<file path="config.mk">
export PLATFORM = asap7
export DESIGN_NAME = uart_frame_loader
export DESIGN_NICKNAME = d
export VERILOG_FILES = /design/src/rtl/uart_frame_loader.sv
export SDC_FILE = /design/constraint.sdc
export NUM_CORES = 1
export LEC_CHECK = 0
export ABC_AREA = 1
export BUFFER_PORTS_ARGS = -buffer_cell BUFx3_ASAP7_75t_R
export CORE_MARGIN = 0.5
export CORE_UTILIZATION = 45
export CORNER = BC
export DETAILED_ROUTE_END_ITERATION = 12
export PLACE_DENSITY = 0.66
export REMOVE_ABC_BUFFERS = 1
export SLEW_MARGIN = 20
export SYNTH_ARGS = -nofsm -noshare
export SYNTH_HDL_FRONTEND = slang
export SYNTH_SLANG_ARGS = --single-unit
</file>
<file path="constraint.sdc">
# times in ps, capacitances in fF
create_clock -name clk -period 690 [get_ports clk]
set_input_delay 69 -clock clk [delete_from_list [all_inputs] [get_ports clk]]
set_output_delay 69 -clock clk [all_outputs]
set_load 5 [all_outputs]
</file>
<file path="src/rtl/uart_frame_loader.sv">
// uart_frame_loader: host frame intake (A5, LEN_H, LEN_L, payload, checksum)
// from a standard-mode RX FIFO into the image buffer, plus a single-writer
// TX scheduler that sends ACK/NAK and classifier result messages.
// Optional feature macro: UFL_TIMEOUT_EN (inter-byte timeout abort to HUNT with NAK).
//
// Handshakes: rd_uart is a one-cycle read strobe and the byte is taken from
// r_data in the following cycle; wr_uart is a write strobe only asserted when
// tx_full is low; res_valid is held by the classifier until res_ready pulses,
// which happens in the cycle the 0x5A header is written.
module uart_frame_loader #(
  parameter int ADDR_W         = 16,
  parameter int MAX_LEN        = 4096,
  parameter int TIMEOUT_CYCLES = 1000000
) (
  input  logic              clk,
  input  logic              reset_n,
  input  logic [7:0]        r_data,
  input  logic              rx_empty,
  output logic              rd_uart,
  output logic [7:0]        w_data,
  output logic              wr_uart,
  input  logic              tx_full,
  output logic              mem_we,
  output logic [ADDR_W-1:0] mem_addr,
  output logic [7:0]        mem_wdata,
  output logic              frame_done,
  output logic [15:0]       frame_len,
  input  logic              res_valid,
  input  logic [7:0]        res_data,
  output logic              res_ready,
  output logic              busy,
  output logic [2:0]        rx_state_dbg,
  output logic [1:0]        tx_state_dbg
);

  typedef enum logic [2:0] {HUNT, LEN_H, LEN_L, PAYLOAD, CSUM} rx_state_t;
  typedef enum logic [1:0] {T_IDLE, T_ACK, T_HDR, T_DATA} tx_state_t;

  localparam logic [7:0]  SYNC_BYTE = 8'hA5;
  localparam logic [7:0]  ACK_BYTE  = 8'h06;
  localparam logic [7:0]  NAK_BYTE  = 8'h15;
  localparam logic [7:0]  RES_HDR   = 8'h5A;
  localparam logic [16:0] MAX_LEN_L = 17'(MAX_LEN);

  // Elaboration-time parameter sanity guards.
  if (MAX_LEN < 1 || MAX_LEN > (1 << ADDR_W) || MAX_LEN > 65535) begin : g_bad_max_len
    $error("uart_frame_loader: MAX_LEN out of range");
  end
  if (TIMEOUT_CYCLES < 1 || TIMEOUT_CYCLES > 16777215) begin : g_bad_timeout
    $error("uart_frame_loader: TIMEOUT_CYCLES out of range");
  end

  rx_state_t   rx_state, rx_state_n;
  tx_state_t   tx_state, tx_state_n;
  logic        cap;          // r_data holds the byte fetched last cycle
  logic        rd_next;
  logic [7:0]  len_hi;
  logic [15:0] len;
  logic [15:0] idx;
  logic [7:0]  csum;
  logic        flag_pend;    // ACK/NAK waiting for the TX scheduler
  logic [7:0]  flag_byte;
  logic        flag_n;
  logic        flag_clr;
  logic        set_flag;
  logic [7:0]  set_byte;
  logic        good;
  logic        wr_pay;
  logic        tmo_hit;
  logic [7:0]  res_q;
  logic [15:0] new_len;

  assign new_len      = {len_hi, r_data};
  assign busy         = (rx_state != HUNT);
  assign rx_state_dbg = rx_state;
  assign tx_state_dbg = tx_state;

`ifdef UFL_TIMEOUT_EN
  localparam logic [23:0] TIMEOUT_L = 24'(TIMEOUT_CYCLES);
  logic [23:0] tmo_cnt;

  assign tmo_hit = (rx_state != HUNT) && (tmo_cnt == TIMEOUT_L);

  // Inter-byte idle counter: cleared by every captured byte and while hunting.
  always_ff @(posedge clk or negedge reset_n) begin
    if (!reset_n) begin
      tmo_cnt <= '0;
    end else if (cap || rx_state == HUNT) begin
      tmo_cnt <= '0;
    end else if (!tmo_hit) begin
      tmo_cnt <= tmo_cnt + 24'd1;
    end
  end
`else
  assign tmo_hit = 1'b0;
`endif

  // RX next state, frame events and the fetch decision for the next cycle.
  always_comb begin
    rx_state_n = rx_state;
    set_flag   = 1'b0;
    set_byte   = NAK_BYTE;
    good       = 1'b0;
    wr_pay     = 1'b0;
    if (cap) begin
      case (rx_state)
        HUNT:    if (r_data == SYNC_BYTE) rx_state_n = LEN_H;
        LEN_H:   rx_state_n = LEN_L;
        LEN_L: begin
          if (new_len == 16'd0 || {1'b0, new_len} > MAX_LEN_L) begin
            set_flag   = 1'b1;
            rx_state_n = HUNT;
          end else begin
            rx_state_n = PAYLOAD;
          end
        end
        PAYLOAD: begin
          wr_pay = 1'b1;
          if (idx == len - 16'd1) rx_state_n = CSUM;
        end
        CSUM: begin
          set_flag   = 1'b1;
          rx_state_n = HUNT;
          if (r_data == csum) begin
            good     = 1'b1;
            set_byte = ACK_BYTE;
          end
        end
        default: rx_state_n = HUNT;
      endcase
    end else if (tmo_hit) begin
      set_flag   = 1'b1;
      rx_state_n = HUNT;
    end
    flag_n  = set_flag | (flag_pend & ~flag_clr);
    rd_next = ((rx_state_n != HUNT) || !flag_n) && !rx_empty && !rd_uart;
  end

  // RX registers: state, fetch pipeline, length/index/checksum, write port.
  always_ff @(posedge clk or negedge reset_n) begin
    if (!reset_n) begin
      rx_state   <= HUNT;
      rd_uart    <= 1'b0;
      cap        <= 1'b0;
      len_hi     <= '0;
      len        <= '0;
      idx        <= '0;
      csum       <= '0;
      mem_we     <= 1'b0;
      mem_addr   <= '0;
      mem_wdata  <= '0;
      frame_done <= 1'b0;
      frame_len  <= '0;
      flag_pend  <= 1'b0;
      flag_byte  <= '0;
    end else begin
      rx_state   <= rx_state_n;
      rd_uart    <= rd_next;
      cap        <= rd_uart;
      mem_we     <= wr_pay;
      frame_done <= good;
      flag_pend  <= flag_n;
      if (set_flag) flag_byte <= set_byte;
      if (good) frame_len <= len;
      if (cap && rx_state == LEN_H) len_hi <= r_data;
      if (cap && rx_state == LEN_L) begin
        len  <= new_len;
        idx  <= '0;
        csum <= '0;
      end
      if (wr_pay) begin
        mem_addr  <= ADDR_W'(idx);
        mem_wdata <= r_data;
        idx       <= idx + 16'd1;
        csum      <= csum + r_data;
      end
    end
  end

  // TX scheduler: ACK/NAK beats results only from T_IDLE; result pair is atomic.
  always_comb begin
    tx_state_n = tx_state;
    wr_uart    = 1'b0;
    w_data     = 8'h00;
    res_ready  = 1'b0;
    flag_clr   = 1'b0;
    case (tx_state)
      T_IDLE: begin
        if (flag_pend)      tx_state_n = T_ACK;
        else if (res_valid) tx_state_n = T_HDR;
      end
      T_ACK: begin
        w_data = flag_byte;
        if (!tx_full) begin
          wr_uart    = 1'b1;
          flag_clr   = 1'b1;
          tx_state_n = T_IDLE;
        end
      end
      T_HDR: begin
        w_data = RES_HDR;
        if (!tx_full) begin
          wr_uart    = 1'b1;
          res_ready  = 1'b1;
          tx_state_n = T_DATA;
        end
      end
      T_DATA: begin
        w_data = res_q;
        if (!tx_full) begin
          wr_uart    = 1'b1;
          tx_state_n = T_IDLE;
        end
      end
      default: tx_state_n = T_IDLE;
    endcase
  end

  // TX state register and result-ID latch taken with the header write.
  always_ff @(posedge clk or negedge reset_n) begin
    if (!reset_n) begin
      tx_state <= T_IDLE;
      res_q    <= '0;
    end else begin
      tx_state <= tx_state_n;
      if (res_ready) res_q <= res_data;
    end
  end

endmodule
</file>
After elaboration in Yosys (flattened, before gate mapping)
Index checks and enable logic that the tools add are counted.
{"block": "totals", "wordCells": 84, "out_inout_bits": 59, "ff_bits": 114}
{"block": "classes", "reduce_logical": 18, "bitwise_logic": 3, "eq_ne": 13, "add_sub_neg": 3, "mux": 30, "order_cmp": 1}
{"cell": "$mux W16", "n": 2}
{"cell": "$mux W8", "n": 3}
{"cell": "$pmux W8 S3", "n": 1}
{"cell": "$add A16 B1 Y16 const B", "n": 1}
{"cell": "$eq A16 B16 Y1", "n": 1}
{"cell": "$gt A16 B13 Y1 const B", "n": 1}
{"cell": "$logic_not A16 Y1", "n": 1}
{"cell": "$sub A16 B1 Y16 const B", "n": 1}
{"cell": "$pmux W3 S4", "n": 1}
{"cell": "$mux W1", "n": 11}
{"cell": "$mux W2", "n": 5}
{"cell": "$mux W5", "n": 2}
{"cell": "$mux W3", "n": 3}
{"cell": "$add A8 B8 Y8", "n": 1}
{"cell": "$eq A8 B8 Y1", "n": 1}
{"cell": "$eq A8 B8 Y1 const B", "n": 1}
{"cell": "$eq A3 B2 Y1 const B", "n": 2}
{"cell": "$pmux W2 S3", "n": 1}
{"cell": "$reduce_bool A3 Y1", "n": 2}
{"cell": "$eq A2 B2 Y1 const B", "n": 2}
{"cell": "$logic_and A1 B1 Y1", "n": 4}
{"cell": "$ne A2 B2 Y1 const B", "n": 2}
{"cell": "$eq A3 B1 Y1 const B", "n": 1}
{"cell": "$eq A3 B3 Y1 const B", "n": 1}
{"cell": "other kinds (14)", "n": 17}

Logic depth before layout (Yosys ltp)
Gate-level depths: netlist (run 1).
{"block": "logic_depth", "depth_word": 10, "ltp_mapped": 14, "depth_no_buf": 13}

Least setup slack after synthesis (run 1)
OpenSTA, ideal clock, no wires.
{"block": "synth_timing", "kind": "input to register", "from": "in r_data[1]", "to": "reg csum[7]", "required_ps": 675.1, "setup_ps": 14.9, "slack_ps": 406.3, "stages": 12, "t_arrival_ps": 268.8, "path_cell_list": "INVx1 FAx1 INVx1 FAx1 FAx1 INVx1 FAx1 FAx1 INVx1 FAx1 XNOR2x2 AO32x1"}
{"block": "synth_via", "elab_chain_len": 2}
{"element": "start: declaration", "line": "17", "text": "input logic [7:0] r_data,"}
{"element": "$add A8 B8 Y8", "line": "175", "text": "csum <= csum + r_data;"}
{"element": "$mux W8", "line": "171", "text": "if (wr_pay) begin"}
{"element": "end signal: assignment", "line": "175"}
{"element": "end: declaration", "line": "60", "text": "logic [7:0] csum;"}
Every way passes these cells.
A chain may end at the register's enable or synchronous reset.

Worst setup path after layout (run 1)
{"block": "layout_timing", "from": "reg cap", "to": "reg flag_byte[1]"}
{"block": "layout_via", "elab_chain_len": 1, "word_cells_on_any_way": 2, "cone_classes": "2 x mux"}
{"element": "start: declaration", "line": "55", "text": "logic cap;"}
{"element": "start signal: assignment", "line": "159", "text": "cap <= rd_uart;"}
{"element": "$mux W8 / $mux W1 (equally long branches)", "line": "105", "text": "if (cap) begin"}
{"element": "end signal: assignment", "line": "163", "text": "if (set_flag) flag_byte <= set_byte;"}
{"element": "end: declaration", "line": "62", "text": "logic [7:0] flag_byte;"}
Several ways; a longest one is shown, not always the timed one.

==> impl_summary.md, run 1 <==
Final layout
The library cell used most frequently in the layout, excluding fill and tap cells, is INVx1_ASAP7_75t_R. The antenna diode instance count is 0. The library cells used most frequently in the layout, excluding fill and tap cells, are INVx1_ASAP7_75t_R, DFFASRHQNx1_ASAP7_75t_R, TIEHIx1_ASAP7_75t_R. Of the cells placed in the final design, the portion with a size suffix greater than 1 is 19.91%.

The area growth from synthesis to layout is 16.31%. The net count of the finished layout is 871. The core occupancy in the finished layout is 53.27%. Summing all non-filler instances in the final layout gives an area of 105.8 um2.

Timing
The headroom to the max-slew limit is 38.61%. The number of slew-limit violations in the final report is 0. Setup violations remaining at the end of the flow were counted as 0. The post-route fraction of the period consumed by the critical path is 52.99%. The transition at the pin with the smallest max-transition slack is 196.5 ps. The final setup TNS is 0 ps. The hold violation total from the final report was 0.

The clock period minus final worst setup slack is 365.6 ps. The clock arrives with 4.135 ps of skew. The highest clock rate is 2735 MHz. Setup repair after global routing left no endpoint under its margin. After layout, the worst setup slack is 324.4 ps.

Clock network
TritonCTS built the clock tree. No sink is reached through more buffers than the 2 on the longest clock path. The total number of clock tree sinks is 109. The count of instances resized after the clock tree is built is 0. The number of buffers created by CTS is 9. The cell sitting at the root of the clock tree is a BUFx4_ASAP7_75t_R.

Clock-pin slew was measured on the worst setup and hold paths at 25 ps. In this run the number of H-tree levels came out at 3. The count of buffers added by post-CTS timing repair for setup is 0. The hold buffer count at CTS is 0.

The later pin in the worst-skew pair is clocked with a latency of 52 ps.

Logic synthesis
For this run, the number of Yosys warnings is 1. The area share of the leading cell type in the synthesized netlist is 45.42%. In this run, distinct cell masters in the synthesized netlist total 31.

After synthesis, flip-flops and latches occupy 45.42% of the total area. In the synthesized netlist the dominant register cell turns out to be DFFASRHQNx1_ASAP7_75t_R. By area the synthesized netlist is led by DFFASRHQNx1_ASAP7_75t_R, NOR2x1_ASAP7_75t_R, AO21x1_ASAP7_75t_R.

Each instance of the synthesized netlist takes up on average 0.1356 um2. The number of standard cells after synthesis is 671. The flop and latch count out of synthesis is 109.

In the synthesized netlist the async set-or-reset flop fraction comes to 100.0%. The mapped netlist covers 90.98 um2. Of all cell types, the one taking the most synthesized area is DFFASRHQNx1_ASAP7_75t_R.

Routing
In this run, the number of DRC markers left after iteration 0 of detailed routing was 155. The average vias per placed instance is 6.486. After detailed routing, the total wire length is 1.787 mm. The first TritonRoute pass finished after 4 iterations. Dividing the detail-routed wire length by the instance count gives 1.875 um. The routed layout has 6181 vias. The post-detailed-route count of antenna-violating nets is 0.

After detailed routing, the number of remaining DRC violations is 0.

Die
The floorplan step set the die width to 15.22 um. After floorplanning, the core was sized to cover 198.6 um2. The initial cell density of the core is 45.80%. The boundary pin count is 80. The die is 15.22 um tall.

The area of the die is 231.6 um2. The placement row count is 52.

Pwr
Power spread over the standard cell area amounts to 10780 mW/mm2. The largest vdd supply drop is 0.002515 V. In this run the static leakage power is 53.49 nW.

Place
Timing analysis after detailed placement gives a worst setup slack of 332.0 ps. The instance area at placement is 103.6 um2. Detailed placement ended at an HPWL of 1.348 mm. Port buffering added 79 buffers. The final weighted congestion in routability-driven placement is 0.5642.

Global route
The number of global-route vias before repair is 5889. The global-route usage over all layers is 9.759%. The residual overflow from global routing is 0. Entering global routing, the biggest net connects 58 pins. The first global-routing pass estimated 2.852 mm of wire.

Critical path
In this design, the stage delay of the slowest critical-path cell is 68 ps. The critical path is of the register to register type. For the worst setup path, the data required time is 728 ps. In this run the critical register-to-register path is captured at flag_byte[1]. The worst register-to-register path has a setup slack of 324 ps. The buffers plus inverters on the worst setup path is 2. The worst setup path is captured at a register.

The worst register-to-register path has a depth of 8. In this run the critical register-to-register path is launched from cap. The worst setup path is launched from a register.

The slowest stage of the critical path belongs to the cell INVx1_ASAP7_75t_R. The largest fanout on the critical path is 21. The critical path goes through INVx1 > AND3x1 > AND2x2 > INVx1 > AOI21x1 > AO21x1 > NAND2x1 > OA21x2. The critical path data arrival time is 404 ps. The cell with the most instances on the worst path is INVx1_ASAP7_75t_R. The dominant delay contributor by cell family on the critical path is simple AND/OR/NAND/NOR gates.

Outcome
The flow ran to the end, and the final reports show no timing, DRC or antenna violations.

Hold path
In this run the most critical hold path is launched from res_data[3]. The sink of the worst hold path is res_q[3]. The path type of the worst min-delay path is input pin to register. The cell count of the worst hold path is 2.

Flow run
The total of max-cap violations is 0.
==> cells in the mapped netlist (3+ instances only) <==
cell,count
FAx1_ASAP7_75t_R,6
NAND2x1_ASAP7_75t_R,54
XOR2x2_ASAP7_75t_R,14
AOI21x1_ASAP7_75t_R,20
XNOR2x2_ASAP7_75t_R,9
BUFx2_ASAP7_75t_R,22
OAI21x1_ASAP7_75t_R,23
BUFx6f_ASAP7_75t_R,3
AND3x1_ASAP7_75t_R,23
OR2x2_ASAP7_75t_R,3
NAND3x1_ASAP7_75t_R,12
NOR3x1_ASAP7_75t_R,8
AND2x2_ASAP7_75t_R,18
OR4x1_ASAP7_75t_R,4
NOR2x1_ASAP7_75t_R,84
AO32x1_ASAP7_75t_R,9
DFFASRHQNx1_ASAP7_75t_R,109
INVx1_ASAP7_75t_R,130
OA21x2_ASAP7_75t_R,19
AO21x1_ASAP7_75t_R,81
NAND2x2_ASAP7_75t_R,4
NOR2x2_ASAP7_75t_R,3
==> power by group <==
group,total (mW),internal [mW],switching (mW)
clock,0.138,0.0492,0.0888
combinational,0.614,0.262,0.352
sequential,0.389,0.304,0.0844
==> through the flow <==
stage                     hold WS (ps)  std cells  total power [mW]
final                            26.14        953             1.140
after global routing             21.17        953             1.180
after CTS                        24.46        953             1.142
after detailed placement         37.61        937             1.008
after global placement           36.91        937            0.9993
after floorplan                  38.03        753            0.8921
==> worst max-delay path by stage <==
| stage | slack (ps) | start | to | cells after the start |
|---|---|---|---|---|
| CTS | 329 | cap | flag_byte[1] | 8 |
| floorplan | 370 | cap | flag_byte[1] | 8 |
| finish | 324 | cap | flag_byte[1] | 8 |
| detailed placement | 332 | cap | flag_byte[1] | 8 |
| global route | 312 | cap | flag_byte[1] | 8 |
| global placement | 340 | cap | flag_byte[1] | 8 |
==> layout make-up <==
cell class | count | area [um2]
sequential | 109 | 41.32
clock buffer | 10 | 1.152
fill | 1052 | 92.82
tap | 104 | 3.033
multi-input combinational | 405 | 41.82
inverter | 130 | 5.686
timing repair buffer | 80 | 6.998
tie | 109 | 4.768
clock inverter | 6 | 1.050
==> registers in the layout, summed over array words and instances, names as in the netlist, 2 cells and up <==
| register | count |
|---|---|
| frame_len | 16 |
| idx | 16 |
| len | 16 |
| mem_addr | 16 |
| csum | 8 |
| len_hi | 8 |
| mem_wdata | 8 |
| res_q | 8 |
| flag_byte | 3 |
| rx_state_dbg | 3 |
| tx_state_dbg | 2 |
==> metal layers <==
layer / track usage, % / routed length [um] / vias to the layer above
M1: - / - / 2329
M2: 23.17 / 699 / 3437
M3: 19.55 / 893 / 331
M4: 1.944 / 130 / 84
M5: 3.230 / 64 / 0
M6: 0 / 0 / 0
M7: 0 / 0 / -
==> cells by family (layout without fill, tap and decap cells) <==
group	count (synthesis)	after routing	synth area share [%]
simple gates	220	220	23.43
compound gates	156	156	17.12
buf+inv	156	226	8.590
flops	109	109	45.42
xor+xnor	23	23	4.054
fa+ha+maj	6	6	1.346
other cells	1	109	0.04808
Note: power is estimated with default switching activity, not from simulation.
==> run 2: changes to the inputs <==
ABC_AREA = 0   (was 1)
clock period = 365 ps   (was 690 ps; I/O delays follow)
==> impl_summary.md, run 2 <==
Hold path
The tightest min-delay check is of the input pin to register type. The worst hold path begins at tx_full. The sink of the worst hold path is tx_state_dbg[0].

The cell count of the worst hold path is 3 (+1).

Logic synthesis
The most used flip-flop cell after synthesis is DFFASRHQNx1_ASAP7_75t_R. The area share of the leading cell type in the synthesized netlist was 47.71% (+2.3 points). Summed over all instances, the cell type with the most area after synthesis is DFFASRHQNx1_ASAP7_75t_R. The commonest cells after synthesis are DFFASRHQNx1_ASAP7_75t_R, INVx1_ASAP7_75t_R, AO21x1_ASAP7_75t_R. The summed instance area of the synthesized netlist came to 86.61 um2 (-4.8%).

The warning count from the yosys run came to 1 (unchanged). The flop and latch count out of synthesis was 109 (unchanged). In the post-synthesis netlist, the cell with the most instances is DFFASRHQNx1_ASAP7_75t_R. The fraction of registers with async set or reset after synthesis came to 100.0% (unchanged). The sequential element share of the synthesized area was 47.71% (+2.3 points). The number of standard cells after synthesis is 585 (-13%). The post-synthesis cell type count came to 40 (+29%). The mean post-synth cell area is 0.1480 um2 (+9.2%). Yosys attributes the largest share of cell area to DFFASRHQNx1_ASAP7_75t_R, OA21x2_ASAP7_75t_R, AO21x1_ASAP7_75t_R.

Critical path
The peak per-stage delay on the critical path was 51 ps (-17 ps). The worst path required time came to 401 ps (-327 ps). The critical path goes through INVx1 > NAND2x1 > FAx1 > INVx1 > FAx1 > FAx1 > INVx1 > FAx1 > FAx1 > INVx1 > FAx1 > XOR2x2 > OA21x2 > OAI22x1. The buffers plus inverters on the worst setup path was 4 (+2). The largest fanout on the critical path was 3 (-86%).

On the critical path, the stage with the largest delay is an instance of DFFASRHQNx1_ASAP7_75t_R. The setup slack of the worst register-to-register path is 61 ps (-263 ps). The startpoint type of the worst setup path is a register. In this run the critical register-to-register path is launched from csum[0]. The number of cells on the worst reg-to-reg path is 14 (+6). The dominant delay contributor by cell family on the critical path is adder cells. The critical path data arrival time was 340 ps (-64 ps). The critical path is of the register to register type. The cell with the most instances on the worst path is FAx1_ASAP7_75t_R. STA classifies the critical path endpoint as a register. In this run the critical register-to-register path is captured at csum[7].

Die
The die outline width is 14.87 um (-2.3%). The core footprint is 190.4 um2 (-4.2%). The boundary pin count came to 80 (unchanged). The area of the die is 221.2 um2 (-4.5%). The initial cell density of the core is 45.50% (-0.31 points). The placement row count came to 51 (-1.9%). The die outline height is 14.87 um (-2.3%).

Place
The final weighted congestion in routability-driven placement is 0.5369 (-4.8%). The worst setup slack before clock tree synthesis was 65.57 ps (-266.4 ps). The count of buffers inserted at the top-level ports is 79 (unchanged). The instance area at placement came to 99.39 um2 (-4.1%). The post-placement cell count is 850 (-9.3%).

The placed wire-length estimate after detailed placement was 1.219 mm (-9.6%).

Timing
The final setup violation count is 0 (unchanged). The number of slew-limit violations in the final report came to 0 (unchanged). The final setup TNS was 0 ps (unchanged). The post-layout worst setup margin is 61.29 ps (-263.1 ps). The highest clock rate is 3293 MHz (+20%). The clock skew is 3.865 ps (-0.2701 ps).

The worst-case hold slack is 4.863 ps (-21.28 ps). The headroom to the max-slew limit came to 59.74% (+21 points). The hold violation total from the final report is 0 (unchanged). The clock period minus final worst setup slack is 303.7 ps (-61.90 ps). Setup repair after global routing left no endpoint under its margin.

The post-route fraction of the period consumed by the critical path was 83.21% (+30 points). The transition at the pin with the smallest max-transition slack is 128.8 ps (-67.62 ps).

Pwr
The leakage dissipation is 51.24 nW (-4.2%). The total power is 1.792 mW (+57%). The cell area power density came to 17540 mW/mm2 (+63%).

The largest vdd supply drop is 0.004189 V (+67%).

Outcome
The run finished with clean final reports.

Final layout
The post-layout instance count excluding filler cells came to 879 (-7.8%). The final non-filler cell area is 102.2 um2 (-3.5%). In the layout the commonest cells are DFFASRHQNx1_ASAP7_75t_R, TIEHIx1_ASAP7_75t_R, BUFx3_ASAP7_75t_R. The ratio of cells with drive above 1 in the final layout was 28.96% (+9.1 points). The area growth from synthesis to layout is 17.96%. The antenna diode instance count is 0 (unchanged). The count of nets after finishing is 799 (-8.3%). The count of filler cells inserted in the layout is 1041 (-1.0%).

The core occupancy in the finished layout is 53.67% (+0.40 points).

Clock network
The H-tree level count is 3 (unchanged). The maximum clock insertion buffer count is 2 (unchanged). The count of buffers added by post-CTS timing repair for setup is 0 (unchanged). The total number of clock tree sinks is 109 (unchanged).

The CTS tree is done. The clock transition at the registers of the reported paths came to 22 ps (-4 ps). The clock insertion delay at the later pin of the skew report was 51 ps (about the same).

The clock tree root driver cell is BUFx4_ASAP7_75t_R. The number of buffers created by CTS is 9 (unchanged).

Routing
The amount of wire on M3 after detailed routing was 860 um (-3.7%). The via count is 5837 (-5.6%). The routed length on M4 is 144 um (+11%). The DRC violation count after routing is 0 (unchanged). The average vias per placed instance was 6.641 (+2.4%). The post-detailed-route count of antenna-violating nets is 0 (unchanged). The M2 wire length came to 669 um (-4.3%).

The routed wirelength normalized by instance count was 1.945 um (+3.7%). The starting DRC count in detailed routing is 117 (-25%). The detailed-router iteration count before antenna repair is 4 (unchanged).

The routed wire length came to 1.710 mm (-4.3%).

Global route
The global-route usage over all layers is 9.646% (-0.11 points). The residual overflow from global routing is 0 (unchanged). The first-pass GRT wire length was 2.747 mm (-3.7%). The number of global-route vias before repair is 5501 (-6.6%). The largest net degree at the start of global routing came to 64 (+10%).

Flow run
The total of max-cap violations is 0 (unchanged).
-- run 2: final cells by class --
class / instances / area, um2 / area share (%)
tap: 102 / 2.974 / 2.911
tie: 109 / 4.768 / 4.667
clock inverter: 2 / 0.1750 / 0.1713
timing repair buffer: 101 / 8.704 / 8.520
sequential: 109 / 41.32 / 40.45
multi-input combinational: 359 / 38.90 / 38.08
inverter: 83 / 3.674 / 3.596
clock buffer: 14 / 1.648 / 1.613
-- run 2: worst max path at each step --
stage | startpoint | to | slack (ps) | cells past startpoint
3_5_place_dp | csum[0] | csum[7] | 66 | 14
2_1_floorplan | rx_state_dbg[0] | rd_uart | -0.6 | 5
3_3_place_gp | csum[0] | csum[7] | 76 | 14
4_1_cts | csum[0] | csum[7] | 61 | 14
6_report | csum[0] | csum[7] | 61 | 14
5_1_grt | csum[0] | csum[7] | 51 | 14
-- run 2: routing by layer --
layer	share of wire [%]	GRT usage, %
M6	0	0
M4	8.4	2.135
M3	50	19.30
M5	2.0	2.659
M7	0	0
M2	39	23.18
-- run 2: cell families after synthesis --
family / after synthesis / synth area share, %
and+or+nand+nor: 179 / 19.55
xor gates and xnor gates: 37 / 6.852
buffers and inverters: 116 / 7.323
AOI/OAI and AO/OA: 136 / 16.95
other: 1 / 0.05051
adders and majority gates: 7 / 1.566
DFF: 109 / 47.71
-- run 2: power breakdown --
| group | internal [mW] | switching (mW) | total (mW) |
|---|---|---|---|
| sequential | 0.515 | 0.160 | 0.676 |
| clock | 0.113 | 0.146 | 0.259 |
| combinational | 0.444 | 0.413 | 0.857 |
-- run 2: what timing repair did --
action | CTS | global route
gates resized for setup | 0 | 0
hold buffers | 10 | 3
hold endpoints to repair | 12 | 3
endpoints found under the setup margin | 0 | 0
-- run 2: worst reg2reg max path: cells and delay by family, from the launching register on --
kind	cells	stage delay, ps
adder cells (fa/ha/maj)	6	120
AO/OA/AOI/OAI	2	27
flip-flops	1	51
XOR/XNOR	1	26
buffers and inverters	4	55
AND/OR/NAND/NOR	1	11
==> run 3: changes to the inputs <==
ABC_AREA = 1   (was 0)
PLACE_DENSITY = 0.68   (was 0.66)
clock period = 260 ps   (was 365 ps; I/O delays follow)
==> impl_summary.md, run 3 (synthesis results as in run 1) <==
Die
The area of the die is 231.6 um2 (+4.7%). The boundary pin count is 80 (unchanged). The initial cell density of the core is 45.80% (+0.31 points).

The core footprint is 198.6 um2 (+4.4%). The die outline height is 15.22 um (+2.3%). The die outline width is 15.22 um (+2.3%). The placement row count is 52 (+2.0%).

Pwr
The total power is 3.113 mW (+74%). The cell area power density came to 28170 mW/mm2 (+61%). The largest vdd supply drop came to 0.007041 V (+68%). The leakage dissipation came to 57.84 nW (+13%).

Clock network
The total number of clock tree sinks came to 109 (unchanged). The CTS tree is done. The number of buffers created by CTS came to 9 (unchanged). The clock insertion delay at the later pin of the skew report is 50 ps (about the same). The clock tree root driver cell is BUFx4_ASAP7_75t_R. The clock transition at the registers of the reported paths came to 24 ps (+2 ps). The maximum clock insertion buffer count came to 2 (unchanged). The H-tree level count is 3 (unchanged).

Timing
The highest clock rate came to 3593 MHz (+9.1%). The clock skew is 4.045 ps (+0.1793 ps). The transition at the pin with the smallest max-transition slack is 164.5 ps (+35.70 ps). Setup repair after global routing could not meet its margin everywhere. The clock period minus final worst setup slack is 278.3 ps (-25.42 ps). The post-layout worst setup margin is -18.29 ps (-79.58 ps). The hold violation total from the final report is 0 (unchanged).

The headroom to the max-slew limit came to 48.58% (-11 points). The post-route fraction of the period consumed by the critical path was 107.0% (+24 points). The final setup violation count is 2 (+2). The number of slew-limit violations in the final report is 0 (unchanged).

Place
The post-placement cell count is 970 (+14%). The final weighted congestion in routability-driven placement came to 0.5608 (+4.5%). The count of buffers inserted at the top-level ports is 79 (unchanged). The placed wire-length estimate after detailed placement is 1.331 mm (+9.1%).

Final layout
The ratio of cells with drive above 1 in the final layout is 25.30% (-3.7 points). The count of nets after finishing is 931 (+17%). The most common cell after layout, fill and taps aside is INVx1_ASAP7_75t_R. The antenna diode instance count was 0 (unchanged). The area growth from synthesis to layout is 21.47%.

The count of filler cells inserted in the layout is 1104 (+6.1%). The post-layout instance count excluding filler cells is 1013 (+15%). The core occupancy in the finished layout was 55.64% (+2.0 points).

Leaving out fill and tap cells, the most frequent cells in the layout are INVx1_ASAP7_75t_R, BUFx3_ASAP7_75t_R, DFFASRHQNx1_ASAP7_75t_R, TIEHIx1_ASAP7_75t_R, NOR2x1_ASAP7_75t_R.

Critical path
The largest fanout on the critical path is 2 (-1). The cell with the most instances on the worst path is FAx1_ASAP7_75t_R. The beginning of the worst register-to-register path is csum[0].

The setup slack of the worst register-to-register path is -18 ps (-80 ps). The slowest stage of the critical path is the DFFASRHQNx1_ASAP7_75t_R cell. The worst path required time is 298 ps (-104 ps). The most critical setup path has its startpoint at csum[0]. The kind of end point of the critical path is a register. The critical path goes through INVx1 > NAND2x1 > FAx1 > INVx1 > FAx1 > FAx1 > INVx1 > FAx1 > FAx1 > INVx1 > FAx1 > XNOR2x2 > AO32x1.

The peak per-stage delay on the critical path was 46 ps (-4 ps). The capturing point of the worst reg2reg path is csum[7]. The startpoint type of the worst setup path is a register. The number of cells on the worst reg-to-reg path came to 13 (-1). The type of the worst setup path is register to register. The worst setup path endpoint is csum[7]. The critical path data arrival time came to 316 ps (-24 ps).

Routing
The detailed-router iteration count before antenna repair was 4 (unchanged). The DRC violation count after routing is 0 (unchanged). The routed wirelength normalized by instance count was 1.728 um (-11%). The average vias per placed instance is 6.216 (-6.4%). The starting DRC count in detailed routing came to 194 (+66%). The M2 wire length came to 687 um (+2.7%). The routed wire length came to 1.750 mm (+2.3%).

Signal routing reaches up to M5. The routed length on M4 is 133 um (-7.6%). The post-detailed-route count of antenna-violating nets is 0 (unchanged). The amount of wire on M3 after detailed routing is 881 um (+2.4%).

The via count is 6297 (+7.9%).

Outcome
The flow ran to the end, but the final reports show violations. The checks that failed: negative setup slack.

Global route
The largest net degree at the start of global routing was 67 (+4.7%). The first-pass GRT wire length is 2.816 mm (+2.5%). The number of global-route vias before repair came to 5786 (+5.2%). The residual overflow from global routing is 0 (unchanged). The global-route usage over all layers is 9.635% (-0.011 points).

Flow run
The total of max-cap violations was 0 (unchanged).

Hold path
The path type of the worst min-delay path is input pin to asynchronous set/reset pin.
==> run 3: cell types whose count changed in the layout (fill, tap and decap cells not counted), moves of 11 or more <==
cell                 change
AND2x2_ASAP7_75t_R      +11
AND3x1_ASAP7_75t_R      -16
AND4x1_ASAP7_75t_R      -13
AO21x1_ASAP7_75t_R      +34
BUFx2_ASAP7_75t_R       +11
BUFx3_ASAP7_75t_R       +24
INVx1_ASAP7_75t_R       +49
NOR2x1_ASAP7_75t_R      +53
OA21x2_ASAP7_75t_R      -23
OAI21x1_ASAP7_75t_R     +15
OR3x1_ASAP7_75t_R       -15
==> run 3: metal layers <==
layer	track usage, %	vias to the layer above
M5	2.248	0
M3	19.46	282
M6	0	0
M2	23.57	3502
M1	-	2449
M7	0	-
M4	1.944	64
==> run 3: cell type report <==
| type | instances | area (um2) | area share, % |
|---|---|---|---|
| inverters | 130 | 5.686 | 5.145 |
| flip-flops and latches | 109 | 41.32 | 37.39 |
| repair buffers | 140 | 12.04 | 10.90 |
| well taps | 104 | 3.033 | 2.744 |
| clock buffers | 12 | 1.443 | 1.306 |
| multi-input cells | 405 | 41.87 | 37.89 |
| clock inverters | 4 | 0.3499 | 0.3166 |
| tie cells | 109 | 4.768 | 4.314 |
==> run 3: through the flow <==
step | worst slack, ps | TNS [ps] | cell area [um2] | hold WS, ps
2_1_floorplan | -59.91 | -1478 | 93.57 | 9.097
3_3_place_gp | -10.72 | -10.72 | 106.7 | 36.51
3_5_place_dp | -13.59 | -14.54 | 106.7 | 35.38
4_1_cts | -18.96 | -25.13 | 110.4 | 1.225
5_1_grt | -31.16 | -49.77 | 110.5 | 0.04578
6_report | -18.29 | -24.00 | 110.5 | 1.717
==> run 3: worst min-delay path by stage <==
stage              start            to  slack (ps)  depth (start not counted)
2_1_floorplan    reset_n           cap           9                          0
3_3_place_gp     rd_uart           cap          37                          1
3_5_place_dp     rd_uart           cap          35                          1
4_1_cts        r_data[2]  mem_wdata[2]           1                          3
5_1_grt        r_data[2]  mem_wdata[2]        0.05                          3
6_report         reset_n    frame_done           2                          3
==> run 3: what timing repair did <==
action | 4_1_cts | 5_1_grt
hold buffers | 26 | 0
resized for setup | 0 | 1
hold endpoints to repair | 95 | 0
setup buffers | 0 | 1
endpoints found under the setup margin | 2 | 3
==> run 3: worst max-delay path: cells and delay by family (launching register included) <==
family / cells / cell delay (ps)
adders and majority gates: 6 / 115
DFF: 1 / 46
AOI/OAI and AO/OA: 1 / 17
xor gates and xnor gates: 1 / 25
and+or+nand+nor: 1 / 10
buffers and inverters: 4 / 51
==> run 3: report_power, final <==
group	switching [mW]	internal, mW
Sequential	0.181	0.808
Clock	0.214	0.146
Combinational	0.985	0.780
